### src/rtl/shift_stage_pkg.sv
// Shared types and constants for the RV32I shift execute stage.
package shift_stage_pkg;

    localparam int XLEN    = 32;
    localparam int SHAMT_W = 5;

    localparam logic [2:0] FUNCT3_SLL = 3'b001;
    localparam logic [2:0] FUNCT3_SRX = 3'b101;

    typedef enum logic [1:0] {
        EMPTY = 2'd0,
        ONE   = 2'd1,
        TWO   = 2'd2
    } state_t;

endpackage

### src/rtl/shift_stage_barrel_shifter.sv
// Logarithmic barrel shifter; left shifts reuse the right-shift ladder on bit-reversed data.
module barrel_shifter
    import shift_stage_pkg::*;
#(
    parameter int DATA_W = XLEN,
    parameter int AMT_W  = $clog2(DATA_W)
) (
    input  logic [DATA_W-1:0] i_data,
    input  logic [AMT_W-1:0]  i_amt,
    input  logic              i_right,
    input  logic              i_arith,
    output logic [DATA_W-1:0] o_data
);

    function automatic logic [DATA_W-1:0] bit_rev(input logic [DATA_W-1:0] x);
        logic [DATA_W-1:0] r;
        for (int k = 0; k < DATA_W; k++) begin
            r[k] = x[DATA_W-1-k];
        end
        return r;
    endfunction

    logic [DATA_W-1:0]      w_in;
    logic signed [DATA_W:0] w_acc;

    // Extra top bit carries the fill value so >>> replicates it at every stage.
    always_comb begin
        w_in  = i_right ? i_data : bit_rev(i_data);
        w_acc = {i_right & i_arith & i_data[DATA_W-1], w_in};
        for (int s = 0; s < AMT_W; s++) begin
            if (i_amt[s]) begin
                w_acc = w_acc >>> (1 << s);
            end
        end
        o_data = i_right ? w_acc[DATA_W-1:0] : bit_rev(w_acc[DATA_W-1:0]);
    end

endmodule

### src/rtl/shift_stage.sv
// RV32I shift execute stage: decode + barrel shift, registered into a 2-entry skid buffer.
module shift_stage
    import shift_stage_pkg::*;
(
    input  logic             i_clk,
    input  logic             i_rst,
    input  logic             i_valid,
    output logic             o_ready,
    input  logic [2:0]       i_funct3,
    input  logic             i_funct7_5,
    input  logic             i_use_imm,
    input  logic [XLEN-1:0]  i_rs1,
    input  logic [XLEN-1:0]  i_rs2,
    input  logic [4:0]       i_imm,
    input  logic [4:0]       i_rd,
    input  logic             i_flush,
    output logic             o_valid,
    input  logic             i_ready,
    output logic [XLEN-1:0]  o_result,
    output logic [4:0]       o_rd,
    output logic             o_illegal
);

    logic [SHAMT_W-1:0] w_amt;
    logic               w_is_sll;
    logic               w_is_srx;
    logic               w_illegal;
    logic [XLEN-1:0]    w_shifted;
    logic [XLEN-1:0]    w_result;
    logic               w_accept;
    logic               w_drain;
    logic               w_unused_rs2;

    // Stage p0: decode and combinational shift
    assign w_amt        = i_use_imm ? i_imm : i_rs2[SHAMT_W-1:0];
    assign w_unused_rs2 = ^i_rs2[XLEN-1:SHAMT_W];
    assign w_is_sll     = (i_funct3 == FUNCT3_SLL) && !i_funct7_5;
    assign w_is_srx     = (i_funct3 == FUNCT3_SRX);
    assign w_illegal    = !(w_is_sll || w_is_srx);

    barrel_shifter #(
        .DATA_W (XLEN),
        .AMT_W  (SHAMT_W)
    ) u_shifter (
        .i_data  (i_rs1),
        .i_amt   (w_amt),
        .i_right (w_is_srx),
        .i_arith (i_funct7_5),
        .o_data  (w_shifted)
    );

    assign w_result = w_illegal ? '0 : w_shifted;

    state_t          r_state;
    logic            r_ready;
    logic            r_valid;
    logic [XLEN-1:0] r_head_result;
    logic [4:0]      r_head_rd;
    logic            r_head_ill;
    logic [XLEN-1:0] r_skid_result;
    logic [4:0]      r_skid_rd;
    logic            r_skid_ill;

    assign w_accept = i_valid && r_ready;
    assign w_drain  = r_valid && i_ready;

    // Stage p1: skid FSM; ready/valid are registered from the next state only
    always_ff @(posedge i_clk or posedge i_rst) begin
        if (i_rst) begin
            r_state       <= EMPTY;
            r_ready       <= 1'b0;
            r_valid       <= 1'b0;
            r_head_result <= '0;
            r_head_rd     <= '0;
            r_head_ill    <= 1'b0;
            r_skid_result <= '0;
            r_skid_rd     <= '0;
            r_skid_ill    <= 1'b0;
        end else if (i_flush) begin
            r_state <= EMPTY;
            r_ready <= 1'b1;
            r_valid <= 1'b0;
        end else begin
            case (r_state)
                EMPTY: begin
                    r_ready <= 1'b1;
                    if (w_accept) begin
                        r_head_result <= w_result;
                        r_head_rd     <= i_rd;
                        r_head_ill    <= w_illegal;
                        r_state       <= ONE;
                        r_valid       <= 1'b1;
                    end
                end
                ONE: begin
                    if (w_accept && w_drain) begin
                        r_head_result <= w_result;
                        r_head_rd     <= i_rd;
                        r_head_ill    <= w_illegal;
                    end else if (w_accept) begin
                        r_skid_result <= w_result;
                        r_skid_rd     <= i_rd;
                        r_skid_ill    <= w_illegal;
                        r_state       <= TWO;
                        r_ready       <= 1'b0;
                    end else if (w_drain) begin
                        r_state <= EMPTY;
                        r_valid <= 1'b0;
                    end
                end
                TWO: begin
                    if (w_drain) begin
                        r_head_result <= r_skid_result;
                        r_head_rd     <= r_skid_rd;
                        r_head_ill    <= r_skid_ill;
                        r_state       <= ONE;
                        r_ready       <= 1'b1;
                    end
                end
                default: begin
                    r_state <= EMPTY;
                    r_ready <= 1'b1;
                    r_valid <= 1'b0;
                end
            endcase
        end
    end

    assign o_ready   = r_ready;
    assign o_valid   = r_valid;
    assign o_result  = r_head_result;
    assign o_rd      = r_head_rd;
    assign o_illegal = r_head_ill;

endmodule

### config.mk
export PLATFORM = asap7
export DESIGN_NAME = shift_stage
export DESIGN_NICKNAME = d
export VERILOG_FILES = /design/src/rtl/shift_stage_pkg.sv /design/src/rtl/shift_stage_barrel_shifter.sv /design/src/rtl/shift_stage.sv
export SDC_FILE = /design/constraint.sdc
export NUM_CORES = 1
export LEC_CHECK = 0
export BUFFER_PORTS_ARGS = -buffer_cell BUFx2_ASAP7_75t_R
export CORE_ASPECT_RATIO = 0.6
export CORE_MARGIN = 1
export CORE_UTILIZATION = 40
export CORNER = TC
export DETAILED_ROUTE_END_ITERATION = 6
export PLACE_DENSITY_LB_ADDON = 0.05
export SLEW_MARGIN = 20
export SYNTH_ARGS = -nofsm -noshare
export SYNTH_HDL_FRONTEND = slang
export SYNTH_SLANG_ARGS = --single-unit
### constraint.sdc
# times in ps, capacitances in fF
create_clock -name i_clk -period 430 [get_ports i_clk]
set_clock_uncertainty 10 [all_clocks]
set_input_delay 86 -clock i_clk [delete_from_list [all_inputs] [get_ports i_clk]]
set_output_delay 86 -clock i_clk [all_outputs]
set_load 1 [all_outputs]
==> results of run 1 <==
layer usage:
layer  GRT usage [%]  share of wire (%)  wire length [um]
M2              32.3                 44              1470
M3              17.7                 40              1320
M5              2.04                2.5                83
M4              3.53                 14               471
M7                 0                  0                 0
M6                 0               0.12                 4
synth_stat cells, types with 9 or more instances:
| cell type | n |
|---|---|
| AND2x2 | 77 |
| AND3x1 | 67 |
| AND4x1 | 20 |
| AO21x1 | 59 |
| AO221x1 | 66 |
| AO32x1 | 19 |
| AO33x2 | 27 |
| AOI211x1 | 9 |
| AOI21x1 | 23 |
| AOI221x1 | 18 |
| AOI22x1 | 10 |
| BUFx2 | 71 |
| DFFASRHQNx1 | 80 |
| INVx1 | 58 |
| NAND2x1 | 36 |
| NOR2x1 | 20 |
| OA211x2 | 29 |
| OA21x2 | 38 |
| OR2x2 | 20 |
| OR3x1 | 36 |
| OR4x1 | 15 |
area by class of cell:
| cell class | instances | area [um^2] |
|---|---|---|
| Tap cell | 94 | 2.74 |
| Fill cell | 1500 | 141 |
| Inverter | 62 | 2.81 |
| Tie cell | 80 | 3.50 |
| Clock inverter | 4 | 0.350 |
| Timing Repair Buffer | 195 | 16.9 |
| Multi-Input combinational cell | 631 | 70.8 |
| Sequential cell | 80 | 30.3 |
| Clock buffer | 11 | 1.92 |
registers in the layout, indices dropped and copies added (netlist names):
signal,count
o_illegal,1
o_rd,5
o_ready,1
o_result,32
o_valid,1
r_skid_ill,1
r_skid_rd,5
r_skid_result,32
r_state,2
power breakdown:
part | switching, mW | leakage (nW) | internal [mW]
Clock | 0.0811 | 3.04 | 0.0912
Combinational | 0.209 | 81.4 | 0.210
Sequential | 0.0457 | 14.0 | 0.305
how the worst max path moves through the flow:
stage / to / slack (ps) / cells after the start
detailed placement: r_skid_result[17]$_DFFE_PP0P_ / -14 / 10
CTS: r_skid_result[17]$_DFFE_PP0P_ / 44 / 10
finish: r_skid_result[17]$_DFFE_PP0P_ / 30 / 10
global placement: r_skid_result[17]$_DFFE_PP0P_ / -15 / 10
global route: r_skid_result[17]$_DFFE_PP0P_ / 33 / 10
floorplan: r_skid_result[17]$_DFFE_PP0P_ / 20 / 11
cells by family (layout without fill, tap and decap cells):
logic type / count (synthesis) / after routing / synth area share, %
other: 1 / 80 / 0.0398
buffers and inverters: 140 / 272 / 7.95
and+or+nand+nor: 298 / 298 / 24.4
AOI/OAI and AO/OA: 333 / 333 / 40.0
DFF: 80 / 80 / 27.6
critical path, cell delays in order:
cell,delay (ps)
BUFx2,18
BUFx3,25
AND2x2,25
BUFx10,27
AO221x1,51
AO33x2,43
AO221x1,41
AO32x1,36
OR4x1,42
OA21x2,27
cell usage in the layout, fill, tap and decap left out, types with 4 or more instances in the layout:
cell | netlist | routed
AO31x2 | 4 | 4
AO32x1 | 19 | 19
AND3x1 | 67 | 67
OR2x2 | 20 | 20
AOI22x1 | 10 | 10
AO22x1 | 5 | 5
INVx3 | 2 | 4
BUFx3 | 4 | 80
AO33x2 | 27 | 27
AO211x2 | 4 | 4
NOR2x1 | 20 | 20
OA31x2 | 7 | 7
BUFx8 | 0 | 11
AOI21x1 | 23 | 23
AOI211x1 | 9 | 9
OR3x1 | 36 | 36
BUFx6f | 2 | 17
AO221x1 | 66 | 66
AND4x1 | 20 | 20
OA22x2 | 7 | 7
NAND2x1 | 36 | 36
AO21x1 | 59 | 59
AOI221x1 | 18 | 18
OA21x2 | 38 | 38
BUFx2 | 71 | 96
TIEHIx1 | 1 | 80
INVx1 | 58 | 57
DFFASRHQNx1 | 80 | 80
OR4x1 | 15 | 15
AND2x2 | 77 | 77
OA211x2 | 29 | 29
metrics by stage:
step                worst slack [ps]  TNS, ps
finish                          29.9        0
global route                    33.0        0
CTS                             44.0        0
detailed placement             -13.8     -186
global placement               -14.9     -207
floorplan                       20.1        0
==> impl_metrics.ini, run 1 <==
[routing]
num_vias = 10300
drtIter0Drc = 397
drt-total-wl_mm = 3.35
routedWlPerCell_um = 2.89
firstDrtPassIters = 5
drc_errors = 0
vias_per_cell = 8.91
ant_nets = 0

[cts]
cts_tree = built
path_clk_slew_ps = 16
ctsResizeCount = 0
post-cts-setup-buffers = 0
hold_buffers = 0
cts_num_sinks = 80
htreeDepth = 3
cts_inserted_buffers = 9
clockRootBuffer = BUFx8
clk_path_buf_depth = 2
clk-insertion-delay-late_ps = 55

[floorplan]
die_w_um = 23.4
rows = 47
ios = 124
initial_utilization_pct = 40.6
die_h_um = 14.8
core_area_um2 = 271
die-area_um2 = 347

[finish]
design_area_um2 = 129
final_nets = 1143
area_growth_pct = 17.7
layout.cells.non_filler = 1157
diodes = 0
drive_gt1_share_pct = 40.7
fin_util_pct = 47.8

[pwr]
power.leakage_nw = 98.5
total_power_uw = 942
power.density_nw_per_um2 = 7290
peakVddDrop_v = 0.00234

[sta]
worst_slew_pin_slew_ps = 147
slew_headroom_pct = 53.9
slew_viol_final = 0
whs_ps = 37.6
fmax_mhz = 2500
post-route-min-period_ps = 400
setup_viol = 0
hold_viol = 0
rsz0062_at_grt = no
min_period_over_period_pct = 93.1

[grt]
grt_max_degree = 61
grt_overflow = 0
grt_pass1_vias = 8419
grt_pass1_wl_mm = 4.95
grtUsageTotal_pct = 11.3

[setup_path]
r2r_slack_ps = 72
endpoint_kind = flip-flop
critical_path_class = in2reg
start_kind = primary input
r2r_end = o_result[11]$_DFFE_PP0P_
critPathRequiredTime_ps = 468
cp_data_arrival_time_ps = 438
reg2reg_depth = 8
r2r_start = o_ready$_DFFE_PP0P_
cp_max_fo = 43
crit_start = i_funct3[0]

[synth]
ys.flop_type = DFFASRHQNx1
yosysSeqAreaShare_pct = 27.6
synth.avg_cell_area_um2 = 0.129
synth_top_area_share_pct = 27.6
synth-warning-count = 1
synth_cell_type_count = 41
synth_top_cells_by_area = DFFASRHQNx1 (28%), AO221x1 (8.8%), AND2x2 (6.1%), AND3x1 (5.3%), BUFx2 (4.7%)
yosysTopAreaCell = DFFASRHQNx1
syn-cell-area_um2 = 110
synthCells = 852
ys_ff_latch = 80
synthArstFlopShare_pct = 100

[placement]
post_dp_cell_area_um2 = 127
io_buffers = 96
dp.cells = 1142
globalplace.congestion = 0.622
dpl.hpwl_mm = 2.62

[job]
cap_violations = 0

[worst_hold_path]
hold_class = in2async

[outcome]
status = finished clean
Note: power is estimated with default switching activity, not from simulation.
==> run 2: changes to the inputs <==
GPL_TIMING_DRIVEN = 0   (was not set)
==> run 2 against run 1 <==
Compared with the run above:
- first-iteration DRC count decreased by 18%
- final cell count decreased by 1.6%
- critical path type unchanged
- global-route usage increased by 1.3 points
- critical path depth unchanged
- clock-buffer cell count increased by 2
==> impl_metrics.ini, run 2 (synthesis results as in run 1) <==
[finish]
area_growth_pct = 15.0
final_nets = 1123
fin_util_pct = 46.7
layout.cells.non_filler = 1138
drive_gt1_share_pct = 39.7
mostFrequentLayoutCell = BUFx2
diodes = 0
final_cell_mix = BUFx2 (165), DFFASRHQNx1 (80), TIEHIx1 (80)
design_area_um2 = 126

[setup_path]
crit_end = r_skid_result[17]$_DFFE_PP0P_
r2r_end = o_result[3]$_DFFE_PP0P_
cp_data_arrival_time_ps = 453
reg2reg_depth = 9
r2r_slack_ps = 79
crit_start = i_use_imm
critical_path_class = in2reg
critPathRequiredTime_ps = 470
endpoint_kind = flip-flop
r2r_start = o_ready$_DFFE_PP0P_
cp_max_fo = 10
start_kind = primary input

[sta]
setup_ws_ps = 16.4
setup_viol = 0
slew_headroom_pct = 69.5
worst_slew_pin_slew_ps = 97.6
slew_viol_final = 0
min_period_over_period_pct = 96.2
fmax_mhz = 2420
post-route-min-period_ps = 414
rsz0062_at_grt = no
hold_viol = 0

[cts]
cts_tree = built
cts_inserted_buffers = 9
path_clk_slew_ps = 16
clk_path_buf_depth = 2
htreeDepth = 3
clockRootBuffer = BUFx8
cts_num_sinks = 80
clk-insertion-delay-late_ps = 57
hold_buffers = 0

[floorplan]
rows = 47
core_area_um2 = 271
die-area_um2 = 347
die_w_um = 23.4
ios = 124
initial_utilization_pct = 40.6
die_h_um = 14.8

[grt]
grt_max_degree = 34
grt_pass1_wl_mm = 5.42
grt_overflow = 0
grt_pass1_vias = 8834
grtUsageTotal_pct = 12.6

[job]
cap_violations = 0

[pwr]
power.leakage_nw = 92.5
peakVddDrop_v = 0.00259
total_power_uw = 955
power.density_nw_per_um2 = 7560

[routing]
firstDrtPassIters = 4
drc_errors = 0
drtIter0Drc = 326
routed-wl-m3_mm = 1.39
drt-total-wl_mm = 3.74
vias_per_cell = 9.47
num_vias = 10800
routedWlPerCell_um = 3.29
wl_m2_mm = 1.52
dr_wl_m4_um = 737
ant_nets = 0

[placement]
globalplace.congestion = 0.649
io_buffers = 94
post_dp_cell_area_um2 = 124
dp.cells = 1121
dpl_worst_slack_ps = -54.3
dpl.hpwl_mm = 3.00

[worst_hold_path]
hold_class = in2async

[outcome]
status = finished clean
run 2: routing by layer:
metal  track usage (%)  part of all wire, %  vias up
M1                   -                    -     3608
M2                34.6                   41     5852
M3                18.5                   37     1184
M4                7.38                   20      134
M5                2.23                  2.5        2
M6                   0                    0        0
M7                   0                    0        -
run 2: repair_timing:
item | 4_1_cts | 5_1_grt
endpoints found under the hold margin | 0 | 0
setup buffers | 0 | 1
endpoints found under the setup margin | 0 | 5
resized for setup | 0 | 0
run 2: worst max-delay path, stage by stage:
cell	delay, ps
BUFx2	21
INVx2	23
AO21x1	34
BUFx2	36
AO221x1	45
AO33x2	45
AO221x1	44
AO32x1	37
OR4x1	45
OA21x2	29
run 2: cell type report:
| cell class | instances | area, um^2 |
|---|---|---|
| fillers | 1518 | 144 |
| multi-input cells | 631 | 70.8 |
| flip-flops and latches | 80 | 30.3 |
| repair buffers | 97 | 7.64 |
| plain buffers | 78 | 5.93 |
| tie cells | 80 | 3.50 |
| inverters | 62 | 2.83 |
| well taps | 94 | 2.74 |
| clock buffers | 13 | 2.36 |
| clock inverters | 3 | 0.233 |
run 2: how the worst min path moves through the flow:
| stage | from | endpoint | slack [ps] |
|---|---|---|---|
| 2_1_floorplan | r_skid_result[2]$_DFFE_PP0P_ | r_skid_result[2]$_DFFE_PP0P_ | 44 |
| 3_3_place_gp | r_skid_result[3]$_DFFE_PP0P_ | r_skid_result[3]$_DFFE_PP0P_ | 46 |
| 3_5_place_dp | r_skid_result[2]$_DFFE_PP0P_ | r_skid_result[2]$_DFFE_PP0P_ | 46 |
| 4_1_cts | i_rst | o_result[10]$_DFFE_PP0P_ | 33 |
| 5_1_grt | i_rst | o_result[11]$_DFFE_PP0P_ | 31 |
| 6_report | i_rst | o_result[10]$_DFFE_PP0P_ | 31 |
run 2: per-stage QoR:
step                      setup TNS [ps]  hold WS, ps
after detailed placement           -1579         46.1
after CTS                              0         32.9
after global placement             -1643         46.3
final                                  0         31.5
after global routing                   0         30.9
after floorplan                        0         44.4
run 2: report_power, final:
part | leakage (nW) | internal [mW] | total [mW] | switching, mW
clock network | 3.56 | 0.111 | 0.194 | 0.0834
registers | 14.0 | 0.305 | 0.350 | 0.0452
logic | 74.9 | 0.196 | 0.410 | 0.214
total | 92.5 | 0.612 | 0.955 | 0.342
==> run 3: changes to the inputs <==
CORE_UTILIZATION = 50   (was 40)
==> run 3 against run 2 <==
Compared with the run above:
- critical path type unchanged
- via count decreased by 0.89%
- design area decreased by 1.0%
- sequential power about the same
- critical endpoint is now o_result[0]$_DFFE_PP0P_
- worst hold slack got worse by 21 ps
- core utilization increased by 11 points
- sequential share of layout area increased by 0.25 points
- critical path depth unchanged
- largest cell class unchanged
==> impl_metrics.ini, run 3 (synthesis results as in run 1) <==
[finish]
design_area_um2 = 125
drive_gt1_share_pct = 39.6
seq_area_um2 = 30.3
area_growth_pct = 13.8
final_cell_mix = BUFx2 (167), DFFASRHQNx1 (80), TIEHIx1 (80)
final_nets = 1122
fillers = 1277
mostFrequentLayoutCell = BUFx2
multi_input_area_um2 = 70.8
diodes = 0

[routing]
routedWlPerCell_um = 3.08
vias_per_cell = 9.48
drc_errors = 0
drt-total-wl_mm = 3.47
routed-wl-m3_mm = 1.32
highest_layer = M6
dr_wl_m4_um = 853
drtIter0Drc = 424
ant_nets = 0
wl_m2_mm = 1.24
num_vias = 10700
firstDrtPassIters = 6

[cts]
clk_path_buf_depth = 2
post-cts-setup-buffers = 0
hold_buffers = 0
cts_tree = built
clk-insertion-delay-late_ps = 67
path_clk_slew_ps = 25
ctsResizeCount = 0
cts_inserted_buffers = 9
htreeDepth = 3
cts_num_sinks = 80
clockRootBuffer = BUFx4

[sta]
hold_viol = 0
min_period_over_period_pct = 97.5
whs_ps = 10.3
slew_headroom_pct = 72.4
rsz0062_at_grt = no
setup_viol = 0
slew_viol_final = 0
worst_slew_pin_slew_ps = 88.2
fmax_mhz = 2380
post-route-min-period_ps = 419

[floorplan]
die-area_um2 = 285
ios = 124
die_w_um = 21.1
core_area_um2 = 216
rows = 42
die_h_um = 13.5
initial_utilization_pct = 50.8

[grt]
grt_pass1_vias = 8808
grt_pass1_wl_mm = 5.09
grt_overflow = 0
grt_max_degree = 38
grtUsageTotal_pct = 14.4

[pwr]
power.density_nw_per_um2 = 7210
peakVddDrop_v = 0.00242
power.leakage_nw = 90.9

[placement]
dpl.hpwl_mm = 2.77
io_buffers = 94
globalplace.congestion = 0.670
post_dp_cell_area_um2 = 123

[setup_path]
crit_top_cell = BUFx2
start_kind = primary input
critPathSlowestCell = OR4x1
cp_max_fo = 10
path_cells = BUFx2 > INVx2 > AOI21x1 > AND2x2 > BUFx2 > AND3x1 > OR3x1 > AOI211x1 > OR4x1 > AOI221x1
r2r_slack_ps = 79
crit_family = simple AND/OR/NAND/NOR gates
path_buf_inv = 3
max_stage_delay_ps = 52
critPathRequiredTime_ps = 466
cp_data_arrival_time_ps = 455
critical_path_class = in2reg
endpoint_kind = flip-flop

[job]
cap_violations = 0

[worst_hold_path]
hold_class = in2async

[outcome]
status = finished clean
[run 3: stage by stage]
stage	instances	utilization [%]	power, mW	worst slack (ps)	TNS (ps)
after floorplan	931	-	0.660	20.1	0
after global routing	1127	57.9	0.929	6.55	0
after detailed placement	1111	57.1	0.755	-50.3	-1274
after CTS	1127	57.9	0.895	23.0	0
after global placement	1109	56.7	0.752	-53.8	-1304
final	1127	57.9	0.901	10.6	0
[run 3: metal layers]
metal	GRT usage [%]	vias up
M7	0	-
M6	0	0
M5	1.44	10
M4	8.59	111
M3	22.1	1375
M2	38.9	5582
M1	-	3606
[run 3: worst paths after layout]
kind                                                       to  cells past startpoint                    startpoint
max in group asynchronous                 o_rd[3]$_DFFE_PP0P_                      4                         i_rst
worst min-delay path                 o_result[11]$_DFFE_PP0P_                      2                         i_rst
worst max register to register  r_skid_result[28]$_DFFE_PP0P_                      6        r_state[1]$_DFFE_PP0P_
worst max-delay path                  o_result[0]$_DFFE_PP0P_                     10                     i_use_imm
min in group i_clk                   r_skid_rd[2]$_DFFE_PP0P_                      2                       i_rd[2]
worst min register to register   r_skid_result[0]$_DFFE_PP0P_                      1  r_skid_result[0]$_DFFE_PP0P_
[run 3: final cells by class]
type,count,area share [%]
clock buffer,13,1.18
sequential,80,24.2
inverter,62,2.26
tap,84,1.96
multi-input combinational,631,56.6
tie,80,2.80
buffer,78,4.74
clock inverter,3,0.221
timing repair buffer,96,5.99
[run 3: report_power, final]
| group | switching (mW) | leakage, nW | internal (mW) |
|---|---|---|---|
| logic | 0.211 | 74.7 | 0.196 |
| clock network | 0.0793 | 2.16 | 0.0652 |
| registers | 0.0467 | 14.0 | 0.304 |
